[src/rtl/axis_egress_pkg.sv]
// Shared types and constants for the buffered AXI-stream egress stage.
package axis_egress_pkg;

  typedef enum logic [1:0] {
    WR_IDLE,
    WR_ACTIVE,
    WR_DROP
  } wr_state_e;

  localparam int unsigned TUSER_ERR_BIT = 0;

  function automatic logic [31:0] sat_inc32(input logic [31:0] v);
    return (v == 32'hFFFF_FFFF) ? v : v + 32'd1;
  endfunction

endpackage

[src/rtl/axis_egress_mem.sv]
// Simple dual-port register array: synchronous write, combinational read.
module axis_egress_mem #(
  parameter int unsigned Width = 66,
  parameter int unsigned Depth = 16
) (
  input  logic                     clk_i,
  input  logic                     we_i,
  input  logic [$clog2(Depth)-1:0] waddr_i,
  input  logic [Width-1:0]         wdata_i,
  input  logic [$clog2(Depth)-1:0] raddr_i,
  output logic [Width-1:0]         rdata_o
);

  logic [Width-1:0] mem_q [Depth];

  always_ff @(posedge clk_i) begin
    if (we_i) begin
      mem_q[waddr_i] <= wdata_i;
    end
  end

  assign rdata_o = mem_q[raddr_i];

endmodule

[src/rtl/axis_egress_buf.sv]
// Buffered AXI-stream egress: cut-through or store-and-forward with rewind-based frame drop.
// Optional frame statistics counters are enabled by defining AXIS_EGRESS_STATS_EN.
module axis_egress_buf
  import axis_egress_pkg::*;
#(
  parameter int unsigned DATA_WIDTH  = 64,
  parameter int unsigned USER_WIDTH  = 1,
  parameter int unsigned DEPTH       = 16,
  parameter int unsigned PACKET_MODE = 1
) (
  input  logic                     clk,
  input  logic                     rst_n,
  input  logic [DATA_WIDTH-1:0]    s_tdata,
  input  logic                     s_tvalid,
  output logic                     s_tready,
  input  logic                     s_tlast,
  input  logic [USER_WIDTH-1:0]    s_tuser,
  output logic [DATA_WIDTH-1:0]    m_tdata,
  output logic                     m_tvalid,
  input  logic                     m_tready,
  output logic                     m_tlast,
  output logic [USER_WIDTH-1:0]    m_tuser,
  output logic [$clog2(DEPTH):0]   occupancy,
  output logic                     drop_pulse
`ifdef AXIS_EGRESS_STATS_EN
  ,
  output logic [31:0]              stat_frames_out,
  output logic [31:0]              stat_frames_dropped
`endif
);

  localparam int unsigned AW = $clog2(DEPTH);
  localparam int unsigned PW = AW + 1;
  localparam int unsigned EW = DATA_WIDTH + 1 + USER_WIDTH;
  localparam logic [PW-1:0] DepthP = PW'(DEPTH);

  logic [PW-1:0] rd_ptr_q, wr_ptr_q, wr_commit_q;
  wr_state_e     wr_state_q;
  logic          drop_pulse_q;
  logic          alive_q;

  logic [PW-1:0] fill;
  logic          full;
  logic          dropping;
  logic          oversize;
  logic          s_err;
  logic          s_fire;
  logic          wr_en;
  logic          m_fire;
  logic [EW-1:0] wr_entry;
  logic [EW-1:0] rd_entry;

  assign fill     = wr_ptr_q - rd_ptr_q;
  assign full     = (fill == DepthP);
  assign dropping = (wr_state_q == WR_DROP);
  assign s_err    = s_tuser[TUSER_ERR_BIT];

  // The in-flight frame alone fills the buffer: it can never commit, so discard it.
  assign oversize = (PACKET_MODE != 0) && (wr_state_q == WR_ACTIVE) && full &&
                    (wr_commit_q == rd_ptr_q);

  assign s_tready = alive_q && (dropping || !full);
  assign s_fire   = s_tvalid && s_tready;
  assign wr_en    = s_fire && !dropping;

  // Only committed entries are visible to the reader.
  assign m_tvalid = (rd_ptr_q != wr_commit_q);
  assign m_fire   = m_tvalid && m_tready;

  assign wr_entry = {s_tdata, s_tlast, s_tuser};
  assign {m_tdata, m_tlast, m_tuser} = rd_entry;

  assign occupancy  = fill;
  assign drop_pulse = drop_pulse_q;

  axis_egress_mem #(
    .Width(EW),
    .Depth(DEPTH)
  ) u_mem (
    .clk_i  (clk),
    .we_i   (wr_en),
    .waddr_i(wr_ptr_q[AW-1:0]),
    .wdata_i(wr_entry),
    .raddr_i(rd_ptr_q[AW-1:0]),
    .rdata_o(rd_entry)
  );

  // Holds s_tready low through reset and releases it one cycle later.
  always_ff @(posedge clk or negedge rst_n) begin
    if (!rst_n) begin
      alive_q <= 1'b0;
    end else begin
      alive_q <= 1'b1;
    end
  end

  always_ff @(posedge clk or negedge rst_n) begin
    if (!rst_n) begin
      rd_ptr_q <= '0;
    end else if (m_fire) begin
      rd_ptr_q <= rd_ptr_q + 1'b1;
    end
  end

  always_ff @(posedge clk or negedge rst_n) begin
    if (!rst_n) begin
      wr_ptr_q     <= '0;
      wr_commit_q  <= '0;
      wr_state_q   <= WR_IDLE;
      drop_pulse_q <= 1'b0;
    end else begin
      drop_pulse_q <= 1'b0;
      if (PACKET_MODE == 0) begin
        if (wr_en) begin
          wr_ptr_q    <= wr_ptr_q + 1'b1;
          wr_commit_q <= wr_ptr_q + 1'b1;
        end
      end else begin
        unique case (wr_state_q)
          WR_IDLE, WR_ACTIVE: begin
            if (oversize) begin
              wr_ptr_q     <= wr_commit_q;
              drop_pulse_q <= 1'b1;
              wr_state_q   <= WR_DROP;
            end else if (wr_en) begin
              if (!s_tlast) begin
                wr_ptr_q   <= wr_ptr_q + 1'b1;
                wr_state_q <= WR_ACTIVE;
              end else if (s_err) begin
                wr_ptr_q     <= wr_commit_q;
                drop_pulse_q <= 1'b1;
                wr_state_q   <= WR_IDLE;
              end else begin
                wr_ptr_q    <= wr_ptr_q + 1'b1;
                wr_commit_q <= wr_ptr_q + 1'b1;
                wr_state_q  <= WR_IDLE;
              end
            end
          end
          WR_DROP: begin
            if (s_fire && s_tlast) begin
              wr_state_q <= WR_IDLE;
            end
          end
          default: wr_state_q <= WR_IDLE;
        endcase
      end
    end
  end

`ifdef AXIS_EGRESS_STATS_EN
  logic [31:0] frames_out_q, frames_drop_q;

  always_ff @(posedge clk or negedge rst_n) begin
    if (!rst_n) begin
      frames_out_q  <= '0;
      frames_drop_q <= '0;
    end else begin
      if (m_fire && m_tlast) begin
        frames_out_q <= sat_inc32(frames_out_q);
      end
      if (drop_pulse_q) begin
        frames_drop_q <= sat_inc32(frames_drop_q);
      end
    end
  end

  assign stat_frames_out     = frames_out_q;
  assign stat_frames_dropped = frames_drop_q;
`endif

endmodule

[config.mk]
export PLATFORM = ihp-sg13g2
export DESIGN_NAME = axis_egress_buf
export DESIGN_NICKNAME = d
export VERILOG_FILES = /design/src/rtl/axis_egress_pkg.sv /design/src/rtl/axis_egress_mem.sv /design/src/rtl/axis_egress_buf.sv
export SDC_FILE = /design/constraint.sdc
export NUM_CORES = 1
export LEC_CHECK = 0
export ABC_AREA = 1
export ABC_CLOCK_PERIOD_IN_PS = 1900
export BUFFER_PORTS_ARGS = -buffer_cell sg13g2_buf_2
export CAP_MARGIN = 20
export CORE_MARGIN = 20
export CORE_UTILIZATION = 40
export DETAILED_ROUTE_END_ITERATION = 12
export PLACE_DENSITY = 0.58
export SETUP_SLACK_MARGIN = 0.15
export SLEW_MARGIN = 10
export SYNTH_ARGS = -nofsm -noshare
export SYNTH_HDL_FRONTEND = slang
export SYNTH_SLANG_ARGS = --single-unit
[constraint.sdc]
create_clock -name clk -period 1.9 [get_ports clk]
set_clock_uncertainty 0.2 [all_clocks]
set_input_delay 0.475 -clock clk [delete_from_list [all_inputs] [get_ports clk]]
set_output_delay 0.475 -clock clk [all_outputs]
set_load 0.01 [all_outputs]
[ihp-sg13g2_excerpts/config.mk]
# Excerpt of ihp-sg13g2/config.mk
# A value set with ?= is a default, which the design's own settings replace.
export DONT_USE_CELLS += \
sg13g2_lgcp_1 \
sg13g2_sighold \
sg13g2_slgcp_1 \
sg13g2_dfrbp_2
export IO_PLACER_V ?= Metal2
export IO_PLACER_H ?= Metal3
export CORE_MARGIN ?= 17.5
export PLACE_DENSITY ?= 0.65
export MIN_ROUTING_LAYER    ?= Metal2
export MAX_ROUTING_LAYER    ?= Metal5
[ihp-sg13g2_excerpts/tech.lef]
# Excerpt of ihp-sg13g2/lef/sg13g2_tech.lef
LAYER Metal1
  TYPE ROUTING ;
  DIRECTION HORIZONTAL ;
  PITCH 0.42 ;
  WIDTH 0.16 ;
END Metal1
LAYER Metal2
  TYPE ROUTING ;
  DIRECTION VERTICAL ;
  PITCH 0.48 ;
  WIDTH 0.20 ;
END Metal2
LAYER Metal3
  TYPE ROUTING ;
  DIRECTION HORIZONTAL ;
  PITCH 0.42 ;
  WIDTH 0.20 ;
END Metal3
LAYER Metal4
  TYPE ROUTING ;
  DIRECTION VERTICAL ;
  PITCH 0.48 ;
  WIDTH 0.20 ;
END Metal4
LAYER Metal5
  TYPE ROUTING ;
  DIRECTION HORIZONTAL ;
  PITCH 0.42 ;
  WIDTH 0.20 ;
END Metal5
# Excerpt of ihp-sg13g2/lef/sg13g2_stdcell.lef
SITE CoreSite
  CLASS CORE ;
  SIZE 0.48 BY 3.78 ;
END CoreSite
[ihp-sg13g2_excerpts/setRC.tcl]
# Excerpt of ihp-sg13g2/setRC.tcl
# kohm/um and pF/um, for estimates until the routed wires are extracted.
set_layer_rc -layer Metal2 -resistance 2.53519E-03 -capacitance 1.69121E-04
set_layer_rc -layer Metal3 -resistance 1.54329E-03 -capacitance 1.82832E-04
set_layer_rc -layer Metal4 -resistance 6.31424E-04 -capacitance 1.66454E-04
set_layer_rc -layer Metal5 -resistance 6.84051E-04 -capacitance 8.57431E-05
set_wire_rc -signal -resistance 2.07259E-03 -capacitance 1.73072E-04
set_wire_rc -clock -resistance 2.48603E-03 -capacitance 1.44812E-04
[ihp-sg13g2_excerpts/cells.lib]
/* Excerpt of the cell library that the flow read, with its values unchanged. Cells: for some kinds
   of gate, the type with the most total area after synthesis of the first run. It also covers part
   of the worst setup path after layout of the first run. Some of that path's arcs have their delay
   table, with only the index points near the path's slews and loads. Where several tables fit an
   arc's edges, the slowest sets its delay; tables that set no delay on this path are left out.
   Everything else is left out. */
/* ihp-sg13g2/lib/sg13g2_stdcell_typ_1p20V_25C.lib */
library (sg13g2_stdcell_typ_1p20V_25C) {
  delay_model : table_lookup;
  capacitive_load_unit (1,pf);
  leakage_power_unit : "1pW";
  time_unit : "1ns";
  voltage_unit : "1V";
  nom_temperature : 25;
  nom_voltage : 1.2;
  operating_conditions (sg13g2_stdcell_typ_1p20V_25C) {
    process : 1;
    temperature : 25;
    voltage : 1.2;
  }
  lu_table_template (TIMING_DELAY_7x7ds1) {
    variable_1 : input_net_transition;
    variable_2 : total_output_net_capacitance;
  }
  cell (sg13g2_a221oi_1) {
    area : 14.5152;
    pin (Y) {
      direction : "output";
      function : "!((A1*A2)+(B1*B2)+C1)";
      max_capacitance : 0.3;
      timing () {
        related_pin : "B1";
        timing_sense : negative_unate;
        timing_type : combinational;
        when : "(A1 * !A2 * B2 * !C1)";
        cell_rise (TIMING_DELAY_7x7ds1) {
          index_1 ("0.0186, 0.0966");
          index_2 ("0.001, 0.0234, 0.039");
          values ( \
            "0.0954356, 0.296232, 0.433787", \
            "0.122105, 0.32595, 0.464102" \
          );
        }
      }
    }
    pin (A1) {
      direction : "input";
      capacitance : 0.00296655;
    }
    pin (A2) {
      direction : "input";
      capacitance : 0.00300247;
    }
    pin (B1) {
      direction : "input";
      capacitance : 0.00292453;
    }
    pin (B2) {
      direction : "input";
      capacitance : 0.00302059;
    }
    pin (C1) {
      direction : "input";
      capacitance : 0.0028559;
    }
  }
  cell (sg13g2_buf_16) {
    area : 45.36;
    cell_leakage_power : 1385.39;
    pin (X) {
      direction : "output";
      function : "A";
      max_capacitance : 4.8;
    }
    pin (A) {
      direction : "input";
      capacitance : 0.0170499;
    }
  }
  cell (sg13g2_buf_8) {
    area : 23.5872;
    pin (X) {
      direction : "output";
      function : "A";
      max_capacitance : 2.4;
      timing () {
        related_pin : "A";
        timing_sense : positive_unate;
        timing_type : combinational;
        cell_fall (TIMING_DELAY_7x7ds1) {
          index_1 ("0.0186, 0.0966");
          index_2 ("0.001, 0.1872, 0.312");
          values ( \
            "0.0630408, 0.128584, 0.164302", \
            "0.100198, 0.166951, 0.202729" \
          );
        }
      }
    }
    pin (A) {
      direction : "input";
      capacitance : 0.00856578;
    }
  }
  cell (sg13g2_dfrbpq_1) {
    area : 48.9888;
    cell_leakage_power : 510.516;
    pin (Q) {
      direction : "output";
      function : "IQ";
      max_capacitance : 0.3;
    }
    pin (CLK) {
      direction : "input";
      capacitance : 0.00276968;
    }
    pin (D) {
      direction : "input";
      capacitance : 0.00141962;
    }
    pin (RESET_B) {
      direction : "input";
      capacitance : 0.00508666;
    }
    ff (IQ,IQN) {
      clear : "RESET_B'";
      clocked_on : "CLK";
      next_state : "D";
    }
  }
  cell (sg13g2_dfrbpq_2) {
    area : 50.8032;
    pin (Q) {
      direction : "output";
      function : "IQ";
      max_capacitance : 0.6;
      timing () {
        related_pin : "CLK";
        timing_sense : non_unate;
        timing_type : rising_edge;
        cell_fall (TIMING_DELAY_7x7ds1) {
          index_1 ("0.0186, 0.0966");
          index_2 ("0.001, 0.0468");
          values ( \
            "0.166796, 0.229169", \
            "0.204373, 0.266674" \
          );
        }
      }
    }
    pin (CLK) {
      direction : "input";
      capacitance : 0.00277906;
    }
    pin (D) {
      direction : "input";
      capacitance : 0.00142328;
    }
    pin (RESET_B) {
      direction : "input";
      capacitance : 0.00513072;
    }
    ff (IQ,IQN) {
      clear : "RESET_B'";
      clocked_on : "CLK";
      next_state : "D";
    }
  }
  cell (sg13g2_inv_4) {
    area : 10.8864;
    pin (Y) {
      direction : "output";
      function : "!(A)";
      max_capacitance : 1.2;
      timing () {
        related_pin : "A";
        timing_sense : negative_unate;
        timing_type : combinational;
        cell_fall (TIMING_DELAY_7x7ds1) {
          index_1 ("0.0186, 0.0966, 0.174");
          index_2 ("0.001, 0.0936, 0.156");
          values ( \
            "0.0162646, 0.0721143, 0.106943", \
            "0.0319803, 0.117677, 0.155566", \
            "0.0399339, 0.151627, 0.196367" \
          );
        }
      }
    }
    pin (A) {
      direction : "input";
      capacitance : 0.0112211;
    }
  }
  cell (sg13g2_nand2_2) {
    area : 10.8864;
    pin (Y) {
      direction : "output";
      function : "!(A*B)";
      max_capacitance : 0.6;
      timing () {
        related_pin : "A";
        timing_sense : negative_unate;
        timing_type : combinational;
        cell_fall (TIMING_DELAY_7x7ds1) {
          index_1 ("0.174, 0.3294");
          index_2 ("0.001, 0.0468, 0.078");
          values ( \
            "0.0604594, 0.205843, 0.277278", \
            "0.0763355, 0.262417, 0.345925" \
          );
        }
      }
    }
    pin (A) {
      direction : "input";
      capacitance : 0.00559162;
    }
    pin (B) {
      direction : "input";
      capacitance : 0.00571313;
    }
  }
  cell (sg13g2_nand3_1) {
    area : 9.072;
    cell_leakage_power : 87.1848;
    pin (Y) {
      direction : "output";
      function : "!(A*B*C)";
      max_capacitance : 0.3;
    }
    pin (A) {
      direction : "input";
      capacitance : 0.00287977;
    }
    pin (B) {
      direction : "input";
      capacitance : 0.00300949;
    }
    pin (C) {
      direction : "input";
      capacitance : 0.00297917;
    }
  }
}
The excerpt's cells in the synthesized netlist of the first run:

Cells by type
* dfrbpq_1: number 1075, area 52663.0 µm²
* nand3_1: number 1336, area 12120.2 µm²
* nand2_2: number 543, area 5911.3 µm²
* buf_16: number 76, area 3447.4 µm²
* buf_8: number 117, area 2759.7 µm²
* a221oi_1: number 65, area 943.5 µm²
* inv_4: number 2, area 21.8 µm²
* other types (25): number 3385, area 27224.7 µm²
* all cells: number 6599, area 105091.4 µm²

Worst setup path after layout of the first run, arc by arc:

Loads are pin plus wire capacitance. Wire resistance can move a delay away from a plain table lookup.

* path kind: register to output
* clock arrival at the launching flip-flop: 0.4264 ns

Arc by arc
* dfrbpq_2: arc CLK to Q, transitions rise to fall, input wire delay 0.0000 ns, input slew 0.0241 ns, fanout 2, load 0.0153 pF, cell delay 0.1888 ns
* buf_8: arc A to X, transitions fall to fall, input wire delay 0.0002 ns, input slew 0.0364 ns, fanout 4, load 0.0376 pF, cell delay 0.0842 ns
* buf_16: arc A to X, transitions fall to fall, input wire delay 0.0009 ns, input slew 0.0292 ns, fanout 3, load 0.0250 pF, cell delay 0.0724 ns
* nand2_2: arc A to Y, transitions fall to rise, input wire delay 0.0000 ns, input slew 0.0209 ns, fanout 2, load 0.0200 pF, cell delay 0.0485 ns
* inv_4: arc A to Y, transitions rise to fall, input wire delay 0.0004 ns, input slew 0.0555 ns, fanout 2, load 0.0253 pF, cell delay 0.0419 ns
* buf_16: arc A to X, transitions fall to fall, input wire delay 0.0003 ns, input slew 0.0307 ns, fanout 5, load 0.0832 pF, cell delay 0.0826 ns
* buf_2: arc A to X, transitions fall to fall, input wire delay 0.0010 ns, input slew 0.0308 ns, fanout 1, load 0.0228 pF, cell delay 0.0958 ns
* buf_16: arc A to X, transitions fall to fall, input wire delay 0.0005 ns, input slew 0.0469 ns, fanout 8, load 0.0922 pF, cell delay 0.0911 ns
* buf_16: arc A to X, transitions fall to fall, input wire delay 0.0042 ns, input slew 0.0339 ns, fanout 5, load 0.0351 pF, cell delay 0.0763 ns
* a221oi_1: arc B1 to Y, transitions fall to rise, input wire delay 0.0004 ns, input slew 0.0228 ns, fanout 1, load 0.0036 pF, cell delay 0.1199 ns
* nor2_1: arc A to Y, transitions rise to fall, input wire delay 0.0000 ns, input slew 0.1153 ns, fanout 1, load 0.0040 pF, cell delay 0.0655 ns
* o21ai_1: arc A2 to Y, transitions fall to rise, input wire delay 0.0000 ns, input slew 0.0411 ns, fanout 1, load 0.0182 pF, cell delay 0.1893 ns
* nand2_2: arc A to Y, transitions rise to fall, input wire delay 0.0005 ns, input slew 0.2076 ns, fanout 1, load 0.0203 pF, cell delay 0.1287 ns
* buf_2: arc A to X, transitions fall to fall, input wire delay 0.0006 ns, input slew 0.1003 ns, fanout 1, load 0.0128 pF, cell delay 0.1146 ns

* data arrival time: 1.8354 ns
* required time: 1.2250 ns
* slack: -0.6104 ns

==> impl_metrics.ini, run 1 <==
[pwr]
seqPwrFrac_pct = 42.9
pwr-share-clk_pct = 22.9
switching_share_pct = 28.0
power_leakage_nw = 8790
ir_drop_mv = 28.0
combPwrFrac_pct = 34.3
total_power_w = 0.0971
p_int_w = 0.0699
p_sw_w = 0.0272
power.density_mw_per_mm2 = 720

[place]
post-place-ws_ps = -504
place_congestion = 0.470
place_area_mm2 = 0.121
port_buffers = 143
dp.cells = 8283
hpwl_um = 202000

[timing]
finalSetupTns_ps = -417260
final.setup.worst_slack_ps = -610
rsz0062_at_grt = yes
finalHoldViolCount = 0
worst_slew_pin_slew_ps = 335
drv_slew = 0
fmax_mhz = 398
finalCritPeriodShare_pct = 132
drv_fanout = 1
slew_headroom_pct = 86.6
period_needed_ps = 2510
finalSetupViolCount = 1142

[clock_network]
cts.sinks = 1075
clockBufferDepth = 4
clock_latency_ps = 430
cts_tree = done
clockRootBuffer = buf_16
clk_pin_slew_worst_paths_ps = 20
htree_num_levels = 5
numCtsBuffers = 184

[synthesis]
synth_top_area_share_pct = 50.1
yosys.area.top_type = dfrbpq_1
synth-main-ff-cell = dfrbpq_1
netlist_instances = 6599
yosysUniqueCellTypes = 32
synth_area_mm2 = 0.105
avgSynthCellArea_um2 = 15.9
yosysSeqAreaShare_pct = 50.1
ys_warn_count = 1
synth.area.top_cells = dfrbpq_1, nand3_1, nand2_1
synth-seq-cells = 1075

[final_layout]
syn_to_final_growth_pct = 28.2
layout-drive-gt1-share_pct = 20.9
instances_no_fill = 8586
fin_nets = 8650
antennaDiodeCount = 0
final_cell_area_mm2 = 0.135
final_common_cell = nand2_1
final_cell_mix = nand2_1, nand3_1, dfrbpq_1

[outcome]
violations = max-fanout violations, negative setup slack
status = finished with violations

[route]
drt_iter0_drc = 2430
ant_nets = 0
num_vias = 49600
first_pass_iters = 5
routed_wl_um = 269000
post_drt_wl_per_cell_um = 31.4
drc_errors = 0
vias_per_cell = 5.78

[setup_path]
path_max_fanout = 8
path_class = reg2out
start_kind = flip-flop
critPathRequiredTime_ps = 1220
endpoint_kind = output pin
arrival_ps = 1840

[grt]
antenna_found_initial = 1
grt_pass1_wl_um = 398000
grt_max_degree = 17
grt_util_all_layers_pct = 11.2
grt_remaining_overflow = 0
grt_pass1_vias = 50900

[floorplan]
io_pins = 144
start_util_pct = 40.5
core-area_mm2 = 0.259
tap_cells = 0
fp.dieW_um = 553
dieHeight_um = 553
die_area_mm2 = 0.305
rows = 134

[run]
cap_violations = 0

[worst_hold_path]
hp-class = reg2reg
==> layout make-up <==
cell class                      count  area, µm²
Clock buffer                      192       8710
Fill cell                       14600     125000
Inverter                          100        582
Multi-Input combinational cell   4724      42000
Sequential cell                  1075      52700
Tie cell                         1057       7670
Timing Repair Buffer             1438      23200
==> state kept, by name, indices dropped and copies added, names as in the netlist <==
signal / flops
u_mem.mem_q: 1056
rd_ptr_q: 5
wr_state_q: 2
drop_pulse: 1
wr_commit_q: 5
alive_q: 1
wr_ptr_q: 5
==> Yosys cell counts (2+ instances only) <==
library cell and instances:
nor2_1 235, nor3_1 24, nand4_1 2, nand2_2 543
nor2_2 4, buf_16 76, inv_1 96, inv_4 2
xor2_1 4, buf_8 117, buf_1 428, buf_4 67
nand2b_1 381, mux2_1 16, dfrbpq_1 1075, a22oi_1 107
nor2b_2 4, nand2_1 1522, nor2b_1 17, a21oi_1 327
a221oi_1 65, nand3_1 1336, a21o_1 3, o21ai_1 120
xnor2_1 11, buf_2 11
==> worst max-delay path: stages (launching register included) <==
cell	delay, ps
dfrbpq_2	190
buf_8	80
buf_16	70
nand2_2	50
inv_4	40
buf_16	80
buf_2	100
buf_16	90
buf_16	80
a221oi_1	120
nor2_1	70
o21ai_1	190
nand2_2	130
buf_2	110
==> cell families (layout without fill, tap and decap cells) <==
family / Yosys count / in the layout / share of synthesized area (%)
simple gates: 4070 / 4070 / 33.1
flops: 1075 / 1075 / 50.1
buf+inv: 799 / 1730 / 10.4
compound gates: 623 / 623 / 5.91
mux: 16 / 16 / 0.276
xor+xnor: 15 / 15 / 0.207
other cells: 1 / 1057 / 0.00691
==> routing by layer <==
metal	up-vias	wire length, µm	GRT usage, %
Metal1	25500	-	-
Metal2	23100	134000	25.5
Metal3	987	129000	19.7
Metal4	6	6640	0.116
Metal5	-	68	0
==> metrics by stage <==
| step | hold slack [ps] | util, % |
|---|---|---|
| after detailed placement | 75.7 | 46.5 |
| after floorplan | 62.8 | - |
| final | 79.9 | 52.0 |
| after global placement | 72.6 | 46.5 |
| after global routing | 9.60 | 52.0 |
| after CTS | 1.54 | 51.5 |
==> final timing paths <==
| kind | startpoint | end | slack (ps) | depth (start not counted) |
|---|---|---|---|---|
| min in group asynchronous | rst_n | rd_ptr_q[0] | 190 | 1 |
| worst max-delay path | rd_ptr_q[0] | m_tuser | -610 | 13 |
| worst min register to register | u_mem.mem_q[12][64] | u_mem.mem_q[12][64] | 80 | 2 |
| max in group asynchronous | rst_n | rd_ptr_q[2] | 1040 | 2 |
| worst max register to register | rd_ptr_q[0] | u_mem.mem_q[2][24] | -490 | 23 |
| worst min-delay path | u_mem.mem_q[12][64] | u_mem.mem_q[12][64] | 80 | 2 |
==> power groups by stage <==
| stage | logic (W) | registers [W] | clock network, W |
|---|---|---|---|
| floorplan | 0.0159 | 0.0409 | 0 |
| detailed placement | 0.0290 | 0.0418 | 0 |
| finish | 0.0333 | 0.0416 | 0.0222 |
| CTS | 0.0322 | 0.0416 | 0.0222 |
| global placement | 0.0287 | 0.0417 | 0 |
| global route | 0.0362 | 0.0420 | 0.0231 |
==> timing repair <==
action / CTS / global route
gates resized for setup: 367 / 114
setup buffers: 36 / 23
endpoints found under the setup margin: 1147 / 1147
hold buffers: 52 / 0
pin swaps: 117 / 113
hold endpoints to repair: 289 / 0
Power figures use the tool's default switching activity.
==> inputs of run 2 (changes only) <==
--- a/config.mk
+++ b/config.mk
@@ -6,7 +6,7 @@
 export NUM_CORES = 1
 export LEC_CHECK = 0
 export ABC_AREA = 1
-export ABC_CLOCK_PERIOD_IN_PS = 1900
+export ABC_CLOCK_PERIOD_IN_PS = 2880
 export BUFFER_PORTS_ARGS = -buffer_cell sg13g2_buf_2
 export CAP_MARGIN = 20
 export CORE_MARGIN = 20
==> constraint.sdc (replaced) <==
create_clock -name clk -period 2.88 [get_ports clk]
set_clock_uncertainty 0.2 [all_clocks]
set_input_delay 0.72 -clock clk [delete_from_list [all_inputs] [get_ports clk]]
set_output_delay 0.72 -clock clk [all_outputs]
set_load 0.01 [all_outputs]
==> impl_metrics.ini, run 2 (synthesis gave the netlist of run 1 again) <==
[place]
place_area_mm2 = 0.112
hpwl_um = 195000
port_buffers = 143
place_congestion = 0.478

[clock_network]
clk_pin_slew_worst_paths_ps = 20
htree_num_levels = 5
clockBufferDepth = 4
numCtsBuffers = 184
clock_latency_ps = 430
clockRootBuffer = buf_16
cts.sinks = 1075
cts_tree = done

[route]
post_drt_wl_per_cell_um = 31.6
wl_metal4_um = 7500
drt_iter0_drc = 2404
ant_nets = 0
routed_wl_um = 263000
wl_metal2_um = 133000
first_pass_iters = 5
num_vias = 48600
vias_per_cell = 5.83
wl_metal3_um = 123000
drc_errors = 0

[grt]
antenna_found_initial = 0
grt_remaining_overflow = 0
grt_pass1_vias = 49600
grt_max_degree = 17
grt_pass1_wl_um = 386000
grt_util_all_layers_pct = 10.9

[timing]
fmax_mhz = 371
finalHoldViolCount = 0
finalCritPeriodShare_pct = 93.7
drv_fanout = 1
rsz0062_at_grt = yes
worst_slew_pin_slew_ps = 615
period_needed_ps = 2700
finalSetupViolCount = 0
whs_ps = 81.6
drv_slew = 0
slew_headroom_pct = 75.5

[floorplan]
core-area_mm2 = 0.259
io_pins = 144
dieHeight_um = 553
rows = 134
die_area_mm2 = 0.305
fp.dieW_um = 553
tap_cells = 0
start_util_pct = 40.5

[worst_hold_path]
hp-class = reg2reg

[setup_path]
path_class = reg2out
r2r-end = u_mem.mem_q[11][33]
critPathRequiredTime_ps = 1960
start_kind = flip-flop
crit_end = m_tdata[36]
endpoint_kind = output pin
crit_start = rd_ptr_q[0]
rrSetupSlack_ps = 360
path_max_fanout = 7
arrival_ps = 1780
rr_startpoint = rd_ptr_q[0]
r2r_cells = 17

[pwr]
power.density_mw_per_mm2 = 491
power_leakage_nw = 9080
ir_drop_mv = 30.6

[final_layout]
fin_nets = 8407
antennaDiodeCount = 0
final_cell_mix = nand2_1, nand3_1, dfrbpq_1
final_common_cell = nand2_1
top_register = u_mem.mem_q
layout-drive-gt1-share_pct = 17.7
syn_to_final_growth_pct = 20.3
final_cell_area_mm2 = 0.126
utilization_pct = 48.7
largest_register_ffs = 1056

[run]
cap_violations = 0

[outcome]
violations = max-fanout violations
status = finished with violations
[run 2: how the worst min path moves through the flow]
stage	start	end	slack [ps]	cells after the start
finish	u_mem.mem_q[4][14]	u_mem.mem_q[4][14]	80	2
global placement	u_mem.mem_q[12][8]	u_mem.mem_q[12][8]	70	2
global route	u_mem.mem_q[4][51]	u_mem.mem_q[4][51]	90	2
CTS	u_mem.mem_q[4][14]	u_mem.mem_q[4][14]	80	2
detailed placement	u_mem.mem_q[4][14]	u_mem.mem_q[4][14]	80	2
floorplan	u_mem.mem_q[5][10]	u_mem.mem_q[5][10]	60	2
[run 2: area by class of cell]
type / count / area (µm²)
multi-input combinational: 4724 / 42000
tie: 1057 / 7670
clock buffer: 192 / 8710
fill: 15100 / 133000
timing repair buffer: 1195 / 14700
inverter: 100 / 611
sequential: 1075 / 52700
[run 2: worst max-delay path: stages (launching register included)]
cell and delay, ps:
dfrbpq_2 270, buf_8 130, buf_1 100, buf_2 130, mux2_1 170, a221oi_1 140, nand2_1 80, nand2_1 50
o21ai_1 150, buf_2 140
[run 2: report_power, final]
part           switching (W)  total [W]  internal [W]
Sequential           0.00162     0.0275        0.0259
Clock                0.00489     0.0146       0.00970
Combinational         0.0110     0.0200       0.00899
[run 2: through the flow]
| stage | setup slack [ps] | total power (W) | cells | TNS [ps] |
|---|---|---|---|---|
| 5_1_grt | -9.78 | 0.0648 | 8343 | -35.4 |
| 6_report | 181 | 0.0621 | 8343 | 0 |
| 2_1_floorplan | 840 | 0.0374 | 7655 | 0 |
| 3_3_place_gp | 206 | 0.0435 | 8088 | 0 |
| 4_1_cts | 81.1 | 0.0597 | 8293 | 0 |
| 3_5_place_dp | 143 | 0.0437 | 8088 | 0 |
[run 2: timing repair]
action | 4_1_cts | 5_1_grt
gates resized for setup | 383 | 325
pin swaps | 50 | 192
hold buffers | 0 | 0
setup buffers | 13 | 50
endpoints found under the setup margin | 68 | 241
[run 2: layer usage]
| metal | up-vias | part of all wire (%) | track usage (%) |
|---|---|---|---|
| Metal1 | 25000 | - | - |
| Metal4 | 6 | 2.8 | 0.193 |
| Metal3 | 1070 | 47 | 18.7 |
| Metal2 | 22600 | 50 | 25.2 |
| Metal5 | - | 0.015 | 0 |
==> inputs of run 3 (changes only) <==
--- a/config.mk
+++ b/config.mk
@@ -6,7 +6,7 @@
 export NUM_CORES = 1
 export LEC_CHECK = 0
 export ABC_AREA = 1
-export ABC_CLOCK_PERIOD_IN_PS = 2880
+export ABC_CLOCK_PERIOD_IN_PS = 2800
 export BUFFER_PORTS_ARGS = -buffer_cell sg13g2_buf_2
 export CAP_MARGIN = 20
 export CORE_MARGIN = 20
==> constraint.sdc (replaced) <==
create_clock -name clk -period 2.8 [get_ports clk]
set_clock_uncertainty 0.2 [all_clocks]
set_input_delay 0.7 -clock clk [delete_from_list [all_inputs] [get_ports clk]]
set_output_delay 0.7 -clock clk [all_outputs]
set_load 0.01 [all_outputs]
==> impl_metrics.ini, run 3 (synthesis gave the netlist of run 1 again) <==
[outcome]
status = finished with violations
violations = max-fanout violations

[timing]
drv_fanout = 1
final.setup.worst_slack_ps = 171
drv_slew = 0
finalHoldViolCount = 0
fmax_mhz = 380
worst_slew_pin_slew_ps = 552
rsz0062_at_grt = yes
slew_headroom_pct = 78.0
period_needed_ps = 2630
finalCritPeriodShare_pct = 93.9
finalSetupViolCount = 0

[route]
post_drt_wl_per_cell_um = 31.9
drc_errors = 0
first_pass_iters = 7
num_vias = 48600
drt_iter0_drc = 2458
vias_per_cell = 5.83
ant_nets = 0
routed_wl_um = 266000

[clock_network]
clk_pin_slew_worst_paths_ps = 20
clock_latency_ps = 430
clockBufferDepth = 4
cts.sinks = 1075
clockRootBuffer = buf_16
cts_hold_repair.buffers = 0
cts_tree = done
htree_num_levels = 5
numCtsBuffers = 184

[floorplan]
start_util_pct = 40.5
tap_cells = 0
rows = 134
dieHeight_um = 553
fp.dieW_um = 553
core-area_mm2 = 0.259
io_pins = 144
die_area_mm2 = 0.305

[final_layout]
final_cell_mix = nand2_1, nand3_1, dfrbpq_1
multiInputGateArea_mm2 = 0.0420
top_register = u_mem.mem_q
largest_register_ffs = 1056
seq_area_mm2 = 0.0527
final_cell_area_mm2 = 0.125
instances_no_fill = 8333
fillCellCount = 15300
fin_nets = 8396
syn_to_final_growth_pct = 19.2
layout-drive-gt1-share_pct = 17.8
final_common_cell = nand2_1

[grt]
antenna_found_initial = 1
grt_pass1_vias = 49900
grt_max_degree = 17
grt_remaining_overflow = 0
grt_pass1_wl_um = 390000
grt_util_all_layers_pct = 11.0

[place]
place_congestion = 0.476
dp.cells = 8101
hpwl_um = 198000
post-place-ws_ps = 29.2
port_buffers = 143
place_area_mm2 = 0.112

[pwr]
total_power_w = 0.0631
power_leakage_nw = 9090
power.density_mw_per_mm2 = 504
ir_drop_mv = 21.6

[setup_path]
path_class = reg2out
crit_end = m_tdata[27]
r2r-end = u_mem.mem_q[8][1]
r2r_cells = 18
critPathRequiredTime_ps = 1900
rrSetupSlack_ps = 330
crit_start = rd_ptr_q[0]
arrival_ps = 1730
path_max_fanout = 7
endpoint_kind = output pin
start_kind = flip-flop
rr_startpoint = rd_ptr_q[0]

[worst_hold_path]
hp-class = reg2reg

[run]
cap_violations = 0
-- run 3: changes by cell type in the layout (fill, tap and decap cells not counted), moves of 2 or more --
cell     before   now
a21oi_2      47    42
buf_1       588   558
buf_16      259   219
nand2_2     575   572
nor3_1        5     7
nand2_1    1490  1493
buf_4       113   116
nor3_2       19    17
buf_8       132   156
buf_2       295   327
a21oi_1     281   286
-- run 3: worst min path at each step --
stage | start | endpoint | slack, ps | cells after the start
2_1_floorplan | u_mem.mem_q[5][10] | u_mem.mem_q[5][10] | 60 | 2
3_3_place_gp | u_mem.mem_q[4][65] | u_mem.mem_q[4][65] | 70 | 2
3_5_place_dp | u_mem.mem_q[13][64] | u_mem.mem_q[13][64] | 80 | 2
4_1_cts | u_mem.mem_q[13][64] | u_mem.mem_q[13][64] | 80 | 2
5_1_grt | u_mem.mem_q[5][33] | u_mem.mem_q[5][33] | 90 | 2
6_report | u_mem.mem_q[13][12] | u_mem.mem_q[13][12] | 80 | 2
-- run 3: area by class of cell --
cell class	count	share of cell area [%]
clock buffer	192	6.95
tie	1057	6.13
sequential	1075	42.1
multi-input combinational	4724	33.5
timing repair buffer	1184	10.9
antenna	1	0.00435
inverter	100	0.475
-- run 3: critical path: stages, from the launching register on --
cell and delay (ps):
dfrbpq_2 200, buf_16 90, buf_8 80, buf_4 100, nor2_1 60, nor2_2 80, o21ai_1 90, a21oi_2 90
a21oi_1 50, o21ai_1 290, buf_2 170
-- run 3: power breakdown --
part / internal [W] / switching, W
sequential: 0.0266 / 0.00167
combinational: 0.00855 / 0.0112
clock: 0.00998 / 0.00507
total: 0.0451 / 0.0179
-- run 3: metrics by stage --
step	hold WS (ps)	utilization [%]	setup TNS (ps)
after global placement	72.3	43.3	0
after global routing	91.8	48.3	-97.8
after CTS	83.5	47.8	0
final	81.8	48.3	0
after floorplan	63.1	-	0
after detailed placement	75.9	43.3	0
-- run 3: layer usage --
metal   track usage (%)  wire length, µm
Metal5           0.0519              524
Metal4           0.0742             7390
Metal3             18.9           124000
Metal2             25.6           134000
-- run 3: what timing repair did --
| action | 4_1_cts | 5_1_grt |
|---|---|---|
| endpoints found under the hold margin | 0 | 0 |
| gates resized for setup | 517 | 132 |
| setup endpoints to repair | 118 | 105 |
| pin swaps | 110 | 117 |
| setup buffers | 25 | 14 |
